The PDK used here is IHP SG13G2 with a modified .lib file: the timing, capacitance and power values were changed, while the .lef, .gds and wire RC files are unchanged. All results below are for the modified .lib, and differ from what the original PDK gives.

File: src/rtl/hazard_forward_unit_if.sv
// Decode-to-execute forwarding interface: decode operand/destination info in,
// stall request and registered forward selects out.
interface hazard_forward_unit_if #(
  parameter int unsigned REG_AW = 5,
  parameter int unsigned CNT_W  = 16
);
  logic              id_valid;
  logic [REG_AW-1:0] id_rs1;
  logic [REG_AW-1:0] id_rs2;
  logic              id_use_rs1;
  logic              id_use_rs2;
  logic [REG_AW-1:0] id_rd;
  logic              id_reg_write;
  logic              id_mem_read;
  logic              flush;
  logic              stall;
  logic              EEforward1;
  logic              EEforward2;
  logic              ESEforward1;
  logic              ESEforward2;
  logic              MEforward1;
  logic              MEforward2;
  logic [CNT_W-1:0]  stall_cnt;

  modport master (
    output id_valid, id_rs1, id_rs2, id_use_rs1, id_use_rs2, id_rd, id_reg_write,
           id_mem_read, flush,
    input  stall, EEforward1, EEforward2, ESEforward1, ESEforward2, MEforward1,
           MEforward2, stall_cnt
  );

  modport slave (
    input  id_valid, id_rs1, id_rs2, id_use_rs1, id_use_rs2, id_rd, id_reg_write,
           id_mem_read, flush,
    output stall, EEforward1, EEforward2, ESEforward1, ESEforward2, MEforward1,
           MEforward2, stall_cnt
  );
endinterface

File: src/rtl/hazard_forward_unit.sv
// Tracks the last two issued destinations, registers execute forward selects,
// and raises a one-cycle load-use stall with a saturating stall counter.
module hazard_forward_unit #(
  parameter int unsigned REG_AW = 5,
  parameter int unsigned CNT_W  = 16
) (
  input logic                  clk,
  input logic                  rst,
  hazard_forward_unit_if.slave bus
);

  logic              h1_valid_q, h1_rw_q, h1_mr_q;
  logic [REG_AW-1:0] h1_rd_q;
  logic              h2_valid_q, h2_rw_q, h2_mr_q;
  logic [REG_AW-1:0] h2_rd_q;

  logic [1:0]        ee_q, ese_q, me_q;
  logic [1:0]        ee_d, ese_d, me_d;
  logic [CNT_W-1:0]  cnt_q;

  logic [1:0][REG_AW-1:0] rs;
  logic [1:0]             use_rs;
  logic                   hz;
  logic                   stall;

  // x0 is hardwired zero, so it never matches a producer.
  function automatic logic slot_writes(input logic v, input logic rw,
                                       input logic [REG_AW-1:0] rd,
                                       input logic [REG_AW-1:0] r);
    return v & rw & (rd == r) & (r != '0);
  endfunction

  assign rs     = {bus.id_rs2, bus.id_rs1};
  assign use_rs = {bus.id_use_rs2, bus.id_use_rs1};

  always_comb begin
    ee_d  = '0;
    ese_d = '0;
    me_d  = '0;
    hz    = 1'b0;
    for (int k = 0; k < 2; k++) begin
      if (bus.id_valid && use_rs[k]) begin
        if (slot_writes(h1_valid_q, h1_rw_q, h1_rd_q, rs[k])) begin
          if (h1_mr_q) hz = 1'b1;
          else         ee_d[k] = 1'b1;
        end else if (slot_writes(h2_valid_q, h2_rw_q, h2_rd_q, rs[k])) begin
          if (h2_mr_q) me_d[k]  = 1'b1;
          else         ese_d[k] = 1'b1;
        end
      end
    end
  end

  assign stall = hz & ~bus.flush;

  always_ff @(posedge clk or negedge rst) begin
    if (!rst) begin
      h1_valid_q <= 1'b0;
      h1_rw_q    <= 1'b0;
      h1_mr_q    <= 1'b0;
      h1_rd_q    <= '0;
      h2_valid_q <= 1'b0;
      h2_rw_q    <= 1'b0;
      h2_mr_q    <= 1'b0;
      h2_rd_q    <= '0;
      ee_q       <= '0;
      ese_q      <= '0;
      me_q       <= '0;
      cnt_q      <= '0;
    end else begin
      h2_valid_q <= h1_valid_q;
      h2_rw_q    <= h1_rw_q;
      h2_mr_q    <= h1_mr_q;
      h2_rd_q    <= h1_rd_q;
      if (bus.flush || stall) begin
        // Killed or held instruction enters execute as a bubble.
        h1_valid_q <= 1'b0;
        h1_rw_q    <= 1'b0;
        h1_mr_q    <= 1'b0;
        h1_rd_q    <= '0;
        ee_q       <= '0;
        ese_q      <= '0;
        me_q       <= '0;
        if (stall && (cnt_q != '1)) cnt_q <= cnt_q + 1'b1;
      end else begin
        h1_valid_q <= bus.id_valid;
        h1_rw_q    <= bus.id_reg_write;
        h1_mr_q    <= bus.id_mem_read;
        h1_rd_q    <= bus.id_rd;
        ee_q       <= ee_d;
        ese_q      <= ese_d;
        me_q       <= me_d;
      end
    end
  end

  assign bus.stall       = stall;
  assign bus.EEforward1  = ee_q[0];
  assign bus.EEforward2  = ee_q[1];
  assign bus.ESEforward1 = ese_q[0];
  assign bus.ESEforward2 = ese_q[1];
  assign bus.MEforward1  = me_q[0];
  assign bus.MEforward2  = me_q[1];
  assign bus.stall_cnt   = cnt_q;

endmodule

File: src/flat_wrapper.sv
// flat-port wrapper written by rule: the top's interface ports become plain ports
module hazard_forward_unit_flat 
#(
  parameter int unsigned REG_AW = 5,
  parameter int unsigned CNT_W  = 16
)
  (clk, rst, bus_id_valid, bus_id_rs1, bus_id_rs2, bus_id_use_rs1, bus_id_use_rs2, bus_id_rd, bus_id_reg_write, bus_id_mem_read, bus_flush, bus_stall, bus_EEforward1, bus_EEforward2, bus_ESEforward1, bus_ESEforward2, bus_MEforward1, bus_MEforward2, bus_stall_cnt);
  hazard_forward_unit_if #(.REG_AW(REG_AW), .CNT_W(CNT_W)) bus_i ();
  input logic clk;
  input logic rst;
  input wire logic [$bits(bus_i.id_valid)-1:0] bus_id_valid;
  input wire logic [$bits(bus_i.id_rs1)-1:0] bus_id_rs1;
  input wire logic [$bits(bus_i.id_rs2)-1:0] bus_id_rs2;
  input wire logic [$bits(bus_i.id_use_rs1)-1:0] bus_id_use_rs1;
  input wire logic [$bits(bus_i.id_use_rs2)-1:0] bus_id_use_rs2;
  input wire logic [$bits(bus_i.id_rd)-1:0] bus_id_rd;
  input wire logic [$bits(bus_i.id_reg_write)-1:0] bus_id_reg_write;
  input wire logic [$bits(bus_i.id_mem_read)-1:0] bus_id_mem_read;
  input wire logic [$bits(bus_i.flush)-1:0] bus_flush;
  output wire logic [$bits(bus_i.stall)-1:0] bus_stall;
  output wire logic [$bits(bus_i.EEforward1)-1:0] bus_EEforward1;
  output wire logic [$bits(bus_i.EEforward2)-1:0] bus_EEforward2;
  output wire logic [$bits(bus_i.ESEforward1)-1:0] bus_ESEforward1;
  output wire logic [$bits(bus_i.ESEforward2)-1:0] bus_ESEforward2;
  output wire logic [$bits(bus_i.MEforward1)-1:0] bus_MEforward1;
  output wire logic [$bits(bus_i.MEforward2)-1:0] bus_MEforward2;
  output wire logic [$bits(bus_i.stall_cnt)-1:0] bus_stall_cnt;
  assign bus_i.id_valid = bus_id_valid;
  assign bus_i.id_rs1 = bus_id_rs1;
  assign bus_i.id_rs2 = bus_id_rs2;
  assign bus_i.id_use_rs1 = bus_id_use_rs1;
  assign bus_i.id_use_rs2 = bus_id_use_rs2;
  assign bus_i.id_rd = bus_id_rd;
  assign bus_i.id_reg_write = bus_id_reg_write;
  assign bus_i.id_mem_read = bus_id_mem_read;
  assign bus_i.flush = bus_flush;
  assign bus_stall = bus_i.stall;
  assign bus_EEforward1 = bus_i.EEforward1;
  assign bus_EEforward2 = bus_i.EEforward2;
  assign bus_ESEforward1 = bus_i.ESEforward1;
  assign bus_ESEforward2 = bus_i.ESEforward2;
  assign bus_MEforward1 = bus_i.MEforward1;
  assign bus_MEforward2 = bus_i.MEforward2;
  assign bus_stall_cnt = bus_i.stall_cnt;
  hazard_forward_unit #(.REG_AW(REG_AW), .CNT_W(CNT_W)) u_core (.clk(clk), .rst(rst), .bus(bus_i));
endmodule
File: config.mk
export PLATFORM = ihp-sg13g2
export DESIGN_NAME = hazard_forward_unit_flat
export DESIGN_NICKNAME = d
export VERILOG_FILES = /design/src/rtl/hazard_forward_unit_if.sv /design/src/rtl/hazard_forward_unit.sv /design/src/flat_wrapper.sv
export SDC_FILE = /design/constraint.sdc
export NUM_CORES = 1
export LEC_CHECK = 0
export BUFFER_PORTS_ARGS = -buffer_cell sg13g2_buf_2
export CORE_ASPECT_RATIO = 1.2
export CORE_MARGIN = 25
export CORE_UTILIZATION = 49
export DETAILED_ROUTE_END_ITERATION = 8
export HOLD_SLACK_MARGIN = 0.08
export LIB_FILES = /design/modified/sg13g2_stdcell_typ_1p20V_25C.lib
export PLACE_DENSITY = 0.86
export SLEW_MARGIN = 40
export SYNTH_ARGS = -nofsm -noshare
export SYNTH_HDL_FRONTEND = slang
export SYNTH_SLANG_ARGS = --single-unit
File: constraint.sdc
create_clock -name clk -period 0.9 [get_ports clk]
set_input_delay 0.045 -clock clk [delete_from_list [all_inputs] [get_ports clk]]
set_output_delay 0.045 -clock clk [all_outputs]
set_load 0.03 [all_outputs]
File: ihp-sg13g2_excerpts/config.mk
# Some lines of ihp-sg13g2/config.mk
# The design's config.mk overrides what is set with ?=.
export DONT_USE_CELLS += \
sg13g2_lgcp_1 \
sg13g2_sighold \
sg13g2_slgcp_1 \
sg13g2_dfrbp_2
export IO_PLACER_V ?= Metal2
export IO_PLACER_H ?= Metal3
export MIN_ROUTING_LAYER    ?= Metal2
export MAX_ROUTING_LAYER    ?= Metal5
File: ihp-sg13g2_excerpts/tech.lef
# Some lines of ihp-sg13g2/lef/sg13g2_tech.lef
LAYER Metal2
  TYPE ROUTING ;
  DIRECTION VERTICAL ;
  PITCH 0.48 ;
  WIDTH 0.20 ;
END Metal2
LAYER Metal3
  TYPE ROUTING ;
  DIRECTION HORIZONTAL ;
  PITCH 0.42 ;
  WIDTH 0.20 ;
END Metal3
LAYER Metal4
  TYPE ROUTING ;
  DIRECTION VERTICAL ;
  PITCH 0.48 ;
  WIDTH 0.20 ;
END Metal4
LAYER Metal5
  TYPE ROUTING ;
  DIRECTION HORIZONTAL ;
  PITCH 0.42 ;
  WIDTH 0.20 ;
END Metal5
# Some lines of ihp-sg13g2/lef/sg13g2_stdcell.lef
SITE CoreSite
  CLASS CORE ;
  SIZE 0.48 BY 3.78 ;
END CoreSite
File: ihp-sg13g2_excerpts/setRC.tcl
# Some lines of ihp-sg13g2/setRC.tcl
# Resistance in kohm and capacitance in pF, per um of wire. Final timing uses extracted values instead.
set_layer_rc -layer Metal2 -resistance 2.53519E-03 -capacitance 1.69121E-04
set_layer_rc -layer Metal3 -resistance 1.54329E-03 -capacitance 1.82832E-04
set_layer_rc -layer Metal4 -resistance 6.31424E-04 -capacitance 1.66454E-04
set_layer_rc -layer Metal5 -resistance 6.84051E-04 -capacitance 8.57431E-05
set_wire_rc -signal -resistance 2.07259E-03 -capacitance 1.73072E-04
set_wire_rc -clock -resistance 2.48603E-03 -capacitance 1.44812E-04
File: ihp-sg13g2_excerpts/modified/cells.lib
/* modified .lib: these are not the original PDK's values */
/* An excerpt, not the whole library; the values are the modified ones that the flow read. Cells:
   for some kinds of gate, the type with the most total area after synthesis. Some cells of the
   worst setup path after synthesis are included. Some of that path's arcs have their delay table,
   with only the index points near the path's slews and loads. Of an arc's conditions, only those
   that set its delay on the path are kept. Further tables are examples, with their first few index
   points only. Other cells, attributes and tables are omitted. */
/* /design/modified/sg13g2_stdcell_typ_1p20V_25C.lib (modified) */
library (sg13g2_stdcell_typ_1p20V_25C) {
  delay_model : table_lookup;
  capacitive_load_unit (1,pf);
  leakage_power_unit : "1pW";
  time_unit : "1ns";
  voltage_unit : "1V";
  nom_voltage : 1.2;
  power_lut_template (POWER_7x7ds1) {
    variable_1 : input_transition_time;
    variable_2 : total_output_net_capacitance;
  }
  lu_table_template (TIMING_DELAY_7x7ds1) {
    variable_1 : input_net_transition;
    variable_2 : total_output_net_capacitance;
  }
  power_lut_template (passive_POWER_7x1ds1) {
    variable_1 : input_transition_time;
  }
  cell (sg13g2_a221oi_1) {
    area : 14.5152;
    cell_leakage_power : 146.806;
    pin (Y) {
      direction : "output";
      function : "!((A1*A2)+(B1*B2)+C1)";
      timing () {
        related_pin : "A1";
        timing_sense : negative_unate;
        timing_type : combinational;
        cell_rise (TIMING_DELAY_7x7ds1) {
          index_1 ("0.0186, 0.0966");
          index_2 ("0.001, 0.0234, 0.039");
          values ( \
            "0.102518, 0.295056, 0.427124", \
            "0.129732, 0.324288, 0.456684" \
          );
        }
      }
    }
    pin (A1) {
      direction : "input";
      capacitance : 0.00376752;
    }
    pin (A2) {
      direction : "input";
      capacitance : 0.00381314;
    }
    pin (B1) {
      direction : "input";
      capacitance : 0.00371415;
    }
    pin (B2) {
      direction : "input";
      capacitance : 0.00383615;
    }
    pin (C1) {
      direction : "input";
      capacitance : 0.00362699;
    }
  }
  cell (sg13g2_and4_1) {
    area : 14.5152;
    cell_leakage_power : 132.161;
    pin (X) {
      direction : "output";
      function : "(A*B*C*D)";
      timing () {
        related_pin : "C";
        timing_sense : positive_unate;
        timing_type : combinational;
        cell_rise (TIMING_DELAY_7x7ds1) {
          index_1 ("0.0966, 0.174, 0.3294");
          index_2 ("0.001, 0.0234, 0.039");
          values ( \
            "0.127908, 0.193041, 0.228484", \
            "0.144738, 0.210766, 0.246304", \
            "0.171234, 0.239726, 0.27554" \
          );
        }
      }
    }
    pin (A) {
      direction : "input";
      capacitance : 0.00300961;
    }
    pin (B) {
      direction : "input";
      capacitance : 0.00316965;
    }
    pin (C) {
      direction : "input";
      capacitance : 0.00316381;
    }
    pin (D) {
      direction : "input";
      capacitance : 0.00317392;
    }
  }
  cell (sg13g2_buf_8) {
    area : 23.5872;
    cell_leakage_power : 588.787;
    pin (X) {
      direction : "output";
      function : "A";
      timing () {
        related_pin : "A";
        timing_sense : positive_unate;
        timing_type : combinational;
        cell_rise (TIMING_DELAY_7x7ds1) {
          index_1 ("0.0186, 0.0966");
          index_2 ("0.001, 0.1872, 0.312");
          values ( \
            "0.0351984, 0.0810879, 0.108724", \
            "0.0590175, 0.105648, 0.13319" \
          );
        }
      }
    }
    pin (A) {
      direction : "input";
      capacitance : 0.0093367;
    }
  }
  cell (sg13g2_dfrbpq_1) {
    area : 48.9888;
    cell_leakage_power : 387.992;
    pin (Q) {
      direction : "output";
      function : "IQ";
      timing () {
        related_pin : "CLK";
        timing_sense : non_unate;
        timing_type : rising_edge;
        cell_rise (TIMING_DELAY_7x7ds1) {
          index_1 ("0.0186, 0.0966, 0.174");
          index_2 ("0.0234, 0.039, 0.0648, 0.108");
          values ( \
            "0.168383, 0.201303, 0.255924, 0.346776", \
            "0.197374, 0.230382, 0.284731, 0.375643", \
            "0.21679, 0.24979, 0.304131, 0.395015" \
          );
        }
      }
    }
    pin (CLK) {
      direction : "input";
      capacitance : 0.00340671;
      internal_power () {
        rise_power (passive_POWER_7x1ds1) {
          index_1 ("0.0186, 0.0966, 0.174");
          values ( \
            "0.0100526, 0.00970106, 0.00972508" \
          );
        }
      }
    }
    pin (D) {
      direction : "input";
      capacitance : 0.00174613;
    }
    pin (RESET_B) {
      direction : "input";
      capacitance : 0.00625659;
    }
    ff (IQ,IQN) {
      clear : "RESET_B'";
      clocked_on : "CLK";
      next_state : "D";
    }
  }
  cell (sg13g2_inv_1) {
    area : 5.4432;
    cell_leakage_power : 88.2045;
    pin (Y) {
      direction : "output";
      function : "!(A)";
      timing () {
        related_pin : "A";
        timing_sense : negative_unate;
        timing_type : combinational;
        cell_rise (TIMING_DELAY_7x7ds1) {
          index_1 ("0.0186, 0.0966, 0.174");
          index_2 ("0.001, 0.0234, 0.039");
          values ( \
            "0.0232381, 0.0959335, 0.144795", \
            "0.0450117, 0.143938, 0.194746", \
            "0.055889, 0.181964, 0.238698" \
          );
        }
      }
    }
    pin (A) {
      direction : "input";
      capacitance : 0.00332624;
    }
  }
  cell (sg13g2_mux2_1) {
    area : 18.144;
    cell_leakage_power : 219.242;
    pin (X) {
      direction : "output";
      function : "(!S*A0)+(S*A1)";
      timing () {
        related_pin : "A0";
        timing_sense : positive_unate;
        timing_type : combinational;
        cell_rise (TIMING_DELAY_7x7ds1) {
          index_1 ("0.0186, 0.0966, 0.174");
          index_2 ("0.001, 0.0234, 0.039");
          values ( \
            "0.0645429, 0.122237, 0.158501", \
            "0.0935559, 0.151521, 0.187865", \
            "0.113299, 0.171994, 0.208454" \
          );
        }
      }
    }
    pin (A0) {
      direction : "input";
      capacitance : 0.00294738;
    }
    pin (A1) {
      direction : "input";
      capacitance : 0.00305769;
    }
    pin (S) {
      direction : "input";
      capacitance : 0.00535333;
    }
  }
  cell (sg13g2_nand2_1) {
    area : 7.2576;
    cell_leakage_power : 103.994;
    pin (Y) {
      direction : "output";
      function : "!(A*B)";
      timing () {
        related_pin : "B";
        timing_sense : negative_unate;
        timing_type : combinational;
        cell_fall (TIMING_DELAY_7x7ds1) {
          index_1 ("0.0186, 0.0966");
          index_2 ("0.001, 0.0234, 0.039");
          values ( \
            "0.0262957, 0.0961313, 0.143894", \
            "0.0447708, 0.123795, 0.172146" \
          );
        }
      }
    }
    pin (A) {
      direction : "input";
      capacitance : 0.00389601;
    }
    pin (B) {
      direction : "input";
      capacitance : 0.00402046;
    }
  }
  cell (sg13g2_nand2b_1) {
    area : 9.072;
    pin (Y) {
      direction : "output";
      function : "!(!A_N*B)";
      timing () {
        related_pin : "A_N";
        timing_sense : positive_unate;
        timing_type : combinational;
        cell_fall (TIMING_DELAY_7x7ds1) {
          index_1 ("0.0186, 0.0966");
          index_2 ("0.001, 0.0234");
          values ( \
            "0.0469877, 0.119014", \
            "0.0711436, 0.143615" \
          );
        }
      }
    }
    pin (A_N) {
      direction : "input";
      capacitance : 0.00302694;
    }
    pin (B) {
      direction : "input";
      capacitance : 0.00408425;
    }
  }
  cell (sg13g2_nor4_1) {
    area : 10.8864;
    cell_leakage_power : 100.759;
    pin (Y) {
      direction : "output";
      function : "!(A+B+C+D)";
      timing () {
        related_pin : "C";
        timing_sense : negative_unate;
        timing_type : combinational;
        cell_rise (TIMING_DELAY_7x7ds1) {
          index_1 ("0.0186, 0.0966, 0.174");
          index_2 ("0.001, 0.0234, 0.039");
          values ( \
            "0.0722472, 0.269766, 0.405416", \
            "0.0899588, 0.288886, 0.425007", \
            "0.102525, 0.307002, 0.443229" \
          );
        }
      }
      internal_power () {
        related_pin : "D";
        rise_power (POWER_7x7ds1) {
          index_1 ("0.0186, 0.0966");
          index_2 ("0.001, 0.0234");
          values ( \
            "0.00313572, 0.00340276", \
            "0.00298867, 0.00320155" \
          );
        }
      }
    }
    pin (A) {
      direction : "input";
      capacitance : 0.00322569;
    }
    pin (B) {
      direction : "input";
      capacitance : 0.00324324;
    }
    pin (C) {
      direction : "input";
      capacitance : 0.00321012;
    }
    pin (D) {
      direction : "input";
      capacitance : 0.0030592;
    }
  }
  cell (sg13g2_o21ai_1) {
    area : 9.072;
    cell_leakage_power : 87.3816;
    pin (Y) {
      direction : "output";
      function : "!((A1+A2)*B1)";
      timing () {
        related_pin : "A1";
        timing_sense : negative_unate;
        timing_type : combinational;
        cell_rise (TIMING_DELAY_7x7ds1) {
          index_1 ("0.0186, 0.0966");
          index_2 ("0.001, 0.0234, 0.039");
          values ( \
            "0.0641678, 0.214682, 0.317745", \
            "0.0915344, 0.245791, 0.349125" \
          );
        }
      }
    }
    pin (A1) {
      direction : "input";
      capacitance : 0.00370871;
    }
    pin (A2) {
      direction : "input";
      capacitance : 0.00367466;
    }
    pin (B1) {
      direction : "input";
      capacitance : 0.00353059;
    }
  }
  cell (sg13g2_or2_1) {
    area : 9.072;
    cell_leakage_power : 126.385;
    pin (X) {
      direction : "output";
      function : "(A+B)";
      timing () {
        related_pin : "A";
        timing_sense : positive_unate;
        timing_type : combinational;
        cell_rise (TIMING_DELAY_7x7ds1) {
          index_1 ("0.0186, 0.0966, 0.174");
          index_2 ("0.001, 0.0234, 0.039");
          values ( \
            "0.0411477, 0.0893089, 0.121015", \
            "0.0682772, 0.11682, 0.148565", \
            "0.0857728, 0.134951, 0.166666" \
          );
        }
      }
    }
    pin (A) {
      direction : "input";
      capacitance : 0.00241938;
    }
    pin (B) {
      direction : "input";
      capacitance : 0.00225118;
    }
  }
  cell (sg13g2_xor2_1) {
    area : 14.5152;
    cell_leakage_power : 138.613;
    pin (X) {
      direction : "output";
      function : "(A^B)";
      timing () {
        related_pin : "B";
        timing_sense : positive_unate;
        timing_type : combinational;
        when : "!A";
        cell_rise (TIMING_DELAY_7x7ds1) {
          index_1 ("0.0966, 0.174");
          index_2 ("0.001, 0.0234, 0.039");
          values ( \
            "0.0998054, 0.222626, 0.306871", \
            "0.11982, 0.242712, 0.326947" \
          );
        }
      }
      internal_power () {
        related_pin : "B";
        rise_power (POWER_7x7ds1) {
          index_1 ("0.0186, 0.0966");
          index_2 ("0.001, 0.0234, 0.039");
          values ( \
            "0.00697626, 0.00656519, 0.00635268", \
            "0.00629211, 0.0062376, 0.0061003" \
          );
        }
      }
    }
    pin (A) {
      direction : "input";
      capacitance : 0.00666451;
    }
    pin (B) {
      direction : "input";
      capacitance : 0.00595731;
    }
  }
}
(results with the modified .lib)
# [After elaboration in Yosys (flattened, before gate mapping)]
# Index checks and enable logic that the tools add are counted.
[classes] reduce_logical=7 bitwise=12 n_mul=0 shift=0 addsub=1 n_eq_ne=5 muxes=32 order_cmp=0 div_mod_pow=0
[op_table] cell="two-way mux 1 bit" n=28
[op_table] cell="== test 5 bit" n=4
[op_table] cell="adder 16 x 1 -> 16 bit (second input constant)" n=1
[op_table] cell="inequality test 16 bit (second input constant)" n=1
[op_table] cell="AND 1 bit" n=11
[op_table] cell="nonzero test 5 bit" n=2
[op_table] cell="two-way mux 2 bit" n=3
[op_table] cell="two-way mux 5 bit" n=1
[op_table] cell="logical AND 1 bit" n=3
[op_table] cell="AND reduction 2 bit" n=1
[op_table] cell="logical OR 1 bit" n=1
[op_table] cell="inverter 1 bit" n=1
[totals] romBits=0 n_memories=0 regBits=38 wordCells=69 out_inout_bits=23 mem_bits_rw=0 latchBits=0

# [Logic depth before layout (Yosys ltp)]
[logic_depth] word_depth=11 depth_mapped=7 depth_no_buf=5

# [Worst setup path before layout]
# Ideal clock, no wire load.
[synth_path] path_type="register -> register" start="reg u_core.cnt_q[0], in the netlist u_core.bus.stall_cnt[0]" end="reg u_core.cnt_q[8], in the netlist u_core.bus.stall_cnt[8]" required_time_ns=0.805 period_less_slack_ns=0.903 setup_time_ns=0.095 t_arrival_ns=0.808 path_stages_with_launch=6 setup_slack_ns=-0.003 path_cell_list="dfrbpq_1 and4_1 nand2_1 nand2b_1 nor4_1 xor2_1"
[synth_between] elab_chain_cells=3 word_cells_on_any_way=4
[synth_lines] element="start: declaration" line_no="hazard_forward_unit.sv:19" text="logic [CNT_W-1:0] cnt_q;"
[synth_lines] element="start signal: assignment" line_no="hazard_forward_unit.sv:84" text="if (stall && (cnt_q != '1)) cnt_q <= cnt_q + 1'b1;"
[synth_lines] element="branches (longest 3 deep; another with adder 16 x 1 -> 16 bit)"
# Parallel ways; which one is timed is not known.
# A chain may end at the register's enable or synchronous reset.

# [Worst setup path after layout]
[layout_path] start="reg u_core.h1_rd_q[2]" end="out bus_stall"
[layout_between] elab_chain_cells=9 word_cells_on_any_way=12
[layout_lines] element="start: declaration" line_no="hazard_forward_unit.sv:13" text="logic [REG_AW-1:0] h1_rd_q;"
[layout_lines] element="start signal: assignment" line_no="hazard_forward_unit.sv:89" text="h1_rd_q <= bus.id_rd;"
[layout_lines] element="== test 5 bit" line_no="hazard_forward_unit.sv:30" text="return v & rw & (rd == r) & (r != '0);"
[layout_lines] element="AND 1 bit (2 in a row)" line_no="hazard_forward_unit.sv:30"
[layout_lines] element="two-way mux 1 bit" line_no="hazard_forward_unit.sv:43" text="if (slot_writes(h1_valid_q, h1_rw_q, h1_rd_q, rs[k])) begin"
[layout_lines] element="two-way mux 1 bit" line_no="hazard_forward_unit.sv:42" text="if (bus.id_valid && use_rs[k]) begin"
[layout_lines] element="two-way mux 1 bit" line_no="hazard_forward_unit.sv:44" text="if (h1_mr_q) hz = 1'b1;"
[layout_lines] element="two-way mux 1 bit" line_no="hazard_forward_unit.sv:43"
[layout_lines] element="two-way mux 1 bit (*)" line_no="hazard_forward_unit.sv:42"
[layout_lines] element="AND 1 bit (*)" line_no="hazard_forward_unit.sv:54" text="assign stall = hz & ~bus.flush;"
[layout_lines] element="end: declaration" line_no="flat_wrapper.sv:20" text="output wire logic [$bits(bus_i.stall)-1:0] bus_stall;"
# Every way passes the cells marked *; elsewhere a longest branch is shown, timed or not.

# [Use of the excerpt's cells after synthesis]
[synth_cells_by_type] lib_cell="dfrbpq_1" n=38 area_um2=1861.6
[synth_cells_by_type] lib_cell="xor2_1" n=20 area_um2=290.3
[synth_cells_by_type] lib_cell="nor4_1" n=12 area_um2=130.6
[synth_cells_by_type] lib_cell="nand2_1" n=12 area_um2=87.1
[synth_cells_by_type] lib_cell="inv_1" n=15 area_um2=81.6
[synth_cells_by_type] lib_cell="or2_1" n=6 area_um2=54.4
[synth_cells_by_type] lib_cell="nand2b_1" n=5 area_um2=45.4
[synth_cells_by_type] lib_cell="and4_1" n=3 area_um2=43.5
[synth_cells_by_type] lib_cell="a221oi_1" n=2 area_um2=29.0
[synth_cells_by_type] lib_cell="o21ai_1" n=3 area_um2=27.2
[synth_cells_by_type] lib_cell="buf_8" n=1 area_um2=23.6
[synth_cells_by_type] lib_cell="mux2_1" n=1 area_um2=18.1
[synth_cells_by_type] lib_cell="types not in the excerpt (15)" n=65 area_um2=713.0
[synth_cells_by_type] lib_cell="all cells" n=183 area_um2=3405.6

# [Worst setup path after synthesis, arc by arc]
# Ideal clock, no wire load.
[synth_path_start] path_type="register -> register" launch_clock_arrival_ns=0.0000
[synth_arcs] lib_cell="dfrbpq_1" arc="CLK -> Q" edges="rise -> rise" input_transition_ns=0.0000 fanout=6 load_cap_pF=0.0520 arc_delay_ns=0.2220
[synth_arcs] lib_cell="and4_1" arc="C -> X" edges="rise -> rise" input_transition_ns=0.1656 fanout=3 load_cap_pF=0.0124 arc_delay_ns=0.1763
[synth_arcs] lib_cell="nand2_1" arc="B -> Y" edges="rise -> fall" input_transition_ns=0.0593 fanout=2 load_cap_pF=0.0063 arc_delay_ns=0.0536
[synth_arcs] lib_cell="nand2b_1" arc="A_N -> Y" edges="fall -> fall" input_transition_ns=0.0516 fanout=6 load_cap_pF=0.0182 arc_delay_ns=0.1126
[synth_arcs] lib_cell="nor4_1" arc="C -> Y" edges="fall -> rise" input_transition_ns=0.0877 fanout=1 load_cap_pF=0.0060 arc_delay_ns=0.1328
[synth_arcs] lib_cell="xor2_1" arc="B -> X" edges="rise -> rise" input_transition_ns=0.1233 fanout=1 load_cap_pF=0.0017 arc_delay_ns=0.1107
[synth_capture] t_arrival_ns=0.8080 required_time_ns=0.8050 setup_slack_ns=-0.0030

(results with the modified .lib)
==> impl_results.md <==
* Outcome: finished with violations
* Failing checks: setup timing
* Post-place setup slack at -0.1083 ns
* Final Skew at 0.003392 ns
* Vias in the first global route at roughly 1,800
* Reg-to-Reg End: u_core.bus.stall_cnt[7]
* DPL Wire Length at between 5000 and 6000 µm
* Critical Path RT at ~0.85 ns
* Critical R2R Launch: u_core.h1_rd_q[2]
* Clk Latency, worst-skew pair at approximately 0.14 ns
* Largest net degree at the start of global routing at 9
* Pins over their fanout limit at 0
* Placer Congestion at about 0.5
* Maximum VDD drop at 4888 µV
* RSZ-0062 raised after global routing: yes
* Final setup vio count at 26
* Clock Sink Count at 38
* Hold Vio Cnt, Final at 0
* CTS root buf: buf_4
* Hold EP: u_core.bus.stall_cnt[1]
* Ports at 46
* Critical Path Sink Type: primary output
* Slew @ Worst Pin at ~0.18 ns
* Final Critical Period at ~1 ns
* PortBufs at 45
* Clock Pin Slew Worst Setup and Hold Paths at roughly 0.030 ns
* DIE WIDTH at between 100 and 150 µm
* TAP cells at 0
* H-Tree Depth at 3
* R2R Setup Slk at -0.08 ns
* Post-synthesis net count at approximately 210
* Final instance area at roughly 4700 µm²
* Arrival time at the worst endpoint at ~0.95 ns
* Critical path's top delay family: simple AND/OR/NAND/NOR gates
* F_max at around 1 GHz
* Most used cell, CP: buf_2
* Routed wire per std cell at about 25 µm
* Share of layout cells above drive strength 1 at a little under a third
* Vias per cell at roughly 5.8
* Hold_sp: bus_flush
* Site row count at 23
* Sequential fraction of the synthesis area at between 50% and 60%
* Synth warnings at 1
* Initial antenna violation count at 0
* Startpoint type of the worst setup path: flop
* Hold Path Class: in -> reg
* Core area at between 6000 and 7000 µm²
* Max-cap violation count at 0
* First-pass GRT wire length at approximately 12,000 µm
* Final Max Tran Viols at 0
* Total grt overflow at 0
* Initial DRC Count at roughly 190
* Tot GR Track Use at approximately 6.2%
* Cell count after synthesis at 183
* Synth-to-Final Area Change at 39.10%
* Worst R2R Path Depth at 10
* Worst hold path depth at 4
* Via Count at between 1,500 and 2,000
* Post-synthesis cell type count at 27
* Placed cell area at 4106 µm²
* WL final at 7605 µm
* Residual DRC at 0
* CP max stage delay at approximately 0.16 ns
* Avg Inst Size Synth at ~19 µm²
* Levels on crit path at 8
* Drt first pass iters at 4
* Die Ht at approximately 140 µm
* CTS tree: done
* Relative slew slack at 93.00%
* Nets@finish at 320
* Fin worst setup slack at -0.09825 ns
* CP max-delay cell: or4_1
* Worst Path Buf+Inv at 3
* Total CTS buffers at 9
* Final ANT Viol Nets at 0
* Ant diodes at 0
* CP cell instances: buf_2, xor2_1, buf_1, or4_1, nor4_2, o21ai_1, nor2_1, buf_2
* Clock buffer depth at 2
* Die area at between 15,000 and 20,000 µm²
* Leak Pwr at roughly 120 nW
* Initial Util at 51.98%
* Seq cells post-synth at 38
* Crit path max fanout at 2
* Netlist Area Pre-Place at between 3000 and 4000 µm²
* Setup Total Neg Slack at -1.524 ns
* CP Class: reg -> out
* Crit share post-route at 110.9%
* P per Cell Area at approximately 660 nW/µm²
==> worst min-delay path, cell delays in order <==
cell,delay (ns)
buf_2,0.06
nor4_2,0.03
buf_2,0.04
xor2_1,0.05
==> cells by family after synthesis <==
| kind of cell | synth area share, % |
|---|---|
| compound gates | 2.982 |
| xor+xnor | 14.07 |
| buf+inv | 3.783 |
| flops | 54.66 |
| mux | 0.5328 |
| simple gates | 23.97 |
==> layout make-up <==
cell class                      count  area [µm²]
Sequential cell                    38        1867
Fill cell                         281        1814
Multi-Input combinational cell    127        1608
Timing Repair Buffer              106        1003
Clock buffer                       14       166.9
Inverter                           15       81.65
Clock inverter                      2       10.89
==> placed cells by master, fill, tap and decap left out, types with 4 or more instances in the layout <==
cell / instances
buf_4: 11
dfrbpq_1: 35
inv_1: 17
xnor2_1: 13
buf_2: 49
buf_1: 48
nand4_1: 8
nand2b_1: 5
or2_1: 6
nor4_1: 4
nor2_2: 9
nor4_2: 10
nand2_1: 12
xor2_1: 20
nand3_1: 5
nor3_2: 10
dlygate4sd3_1: 9
==> what timing repair did <==
item / 4_1_cts / 5_1_grt
pin swaps: 31 / 12
hold buffers: 9 / 0
resized for setup: 36 / 2
setup buffers: 11 / 3
hold endpoints to repair: 11 / 0
setup endpoints to repair: 30 / 30
==> metal layers <==
layer	vias to the layer above	GRT usage (%)	wire, µm
Metal2	784	18.06	4532
Metal1	897	-	-
Metal5	-	0	0
Metal4	0	0.1840	275
Metal3	60	7.785	2797
==> sequential cells by signal, indices dropped and copies added (netlist names) <==
name,count
u_core.bus.stall_cnt,16
u_core.ee_q,2
u_core.ese_q,2
u_core.h1_mr_q,1
u_core.h1_rd_q,5
u_core.h1_rw_q,1
u_core.h1_valid_q,1
u_core.h2_mr_q,1
u_core.h2_rd_q,5
u_core.h2_rw_q,1
u_core.h2_valid_q,1
u_core.me_q,2
==> metrics by stage <==
step / hold WS (ns) / cells / util [%] / total power [W]
global route: 0.1140 / 302 / 72.31 / 0.003233
global placement: 0.1608 / 269 / 62.67 / 0.002316
floorplan: 0.1175 / 183 / - / 0.002210
detailed placement: 0.1608 / 269 / 62.67 / 0.002325
finish: 0.1200 / 302 / 72.31 / 0.003119
CTS: 0.1153 / 303 / 72.22 / 0.003127
==> power by group <==
group	switching (W)	internal, W	total, W
Sequential	0.0000215	0.00210	0.00212
Combinational	0.000139	0.0000952	0.000234
Clock	0.000435	0.000331	0.000766
==> cell usage after synthesis <==
cell type | count | area, µm²
and2_1 | 2 | 18.14
or3_1 | 2 | 25.40
and4_1 | 3 | 43.55
inv_1 | 15 | 81.65
or4_1 | 1 | 14.52
nor3_1 | 12 | 108.9
nor4_1 | 12 | 130.6
buf_2 | 1 | 9.072
nand2b_1 | 5 | 45.36
xor2_1 | 20 | 290.3
o21ai_1 | 3 | 27.22
buf_4 | 1 | 14.52
dfrbpq_1 | 38 | 1862
buf_8 | 1 | 23.59
a221oi_1 | 2 | 29.03
a22oi_1 | 1 | 10.85
a21oi_1 | 1 | 9.072
mux2_1 | 1 | 18.14
nor4_2 | 2 | 43.55
nand3_1 | 5 | 45.36
nand4_1 | 8 | 87.09
or2_1 | 6 | 54.43
nand2_1 | 12 | 87.09
and3_1 | 2 | 25.40
a21o_1 | 2 | 25.40
xnor2_1 | 13 | 188.7
nor2_1 | 12 | 87.09
==> worst max-delay path by stage <==
| stage | start | end |
|---|---|---|
| final | u_core.h1_rd_q[2] | bus_stall |
| after global routing | u_core.h1_rd_q[2] | bus_stall |
| after CTS | u_core.h1_rd_q[2] | bus_stall |
| after detailed placement | u_core.h1_rd_q[1] | u_core.bus.stall_cnt[6] |
| after global placement | u_core.h1_rd_q[1] | u_core.bus.stall_cnt[14] |
| after floorplan | u_core.bus.stall_cnt[1] | u_core.bus.stall_cnt[8] |
(Power assumes the default switching activity.)
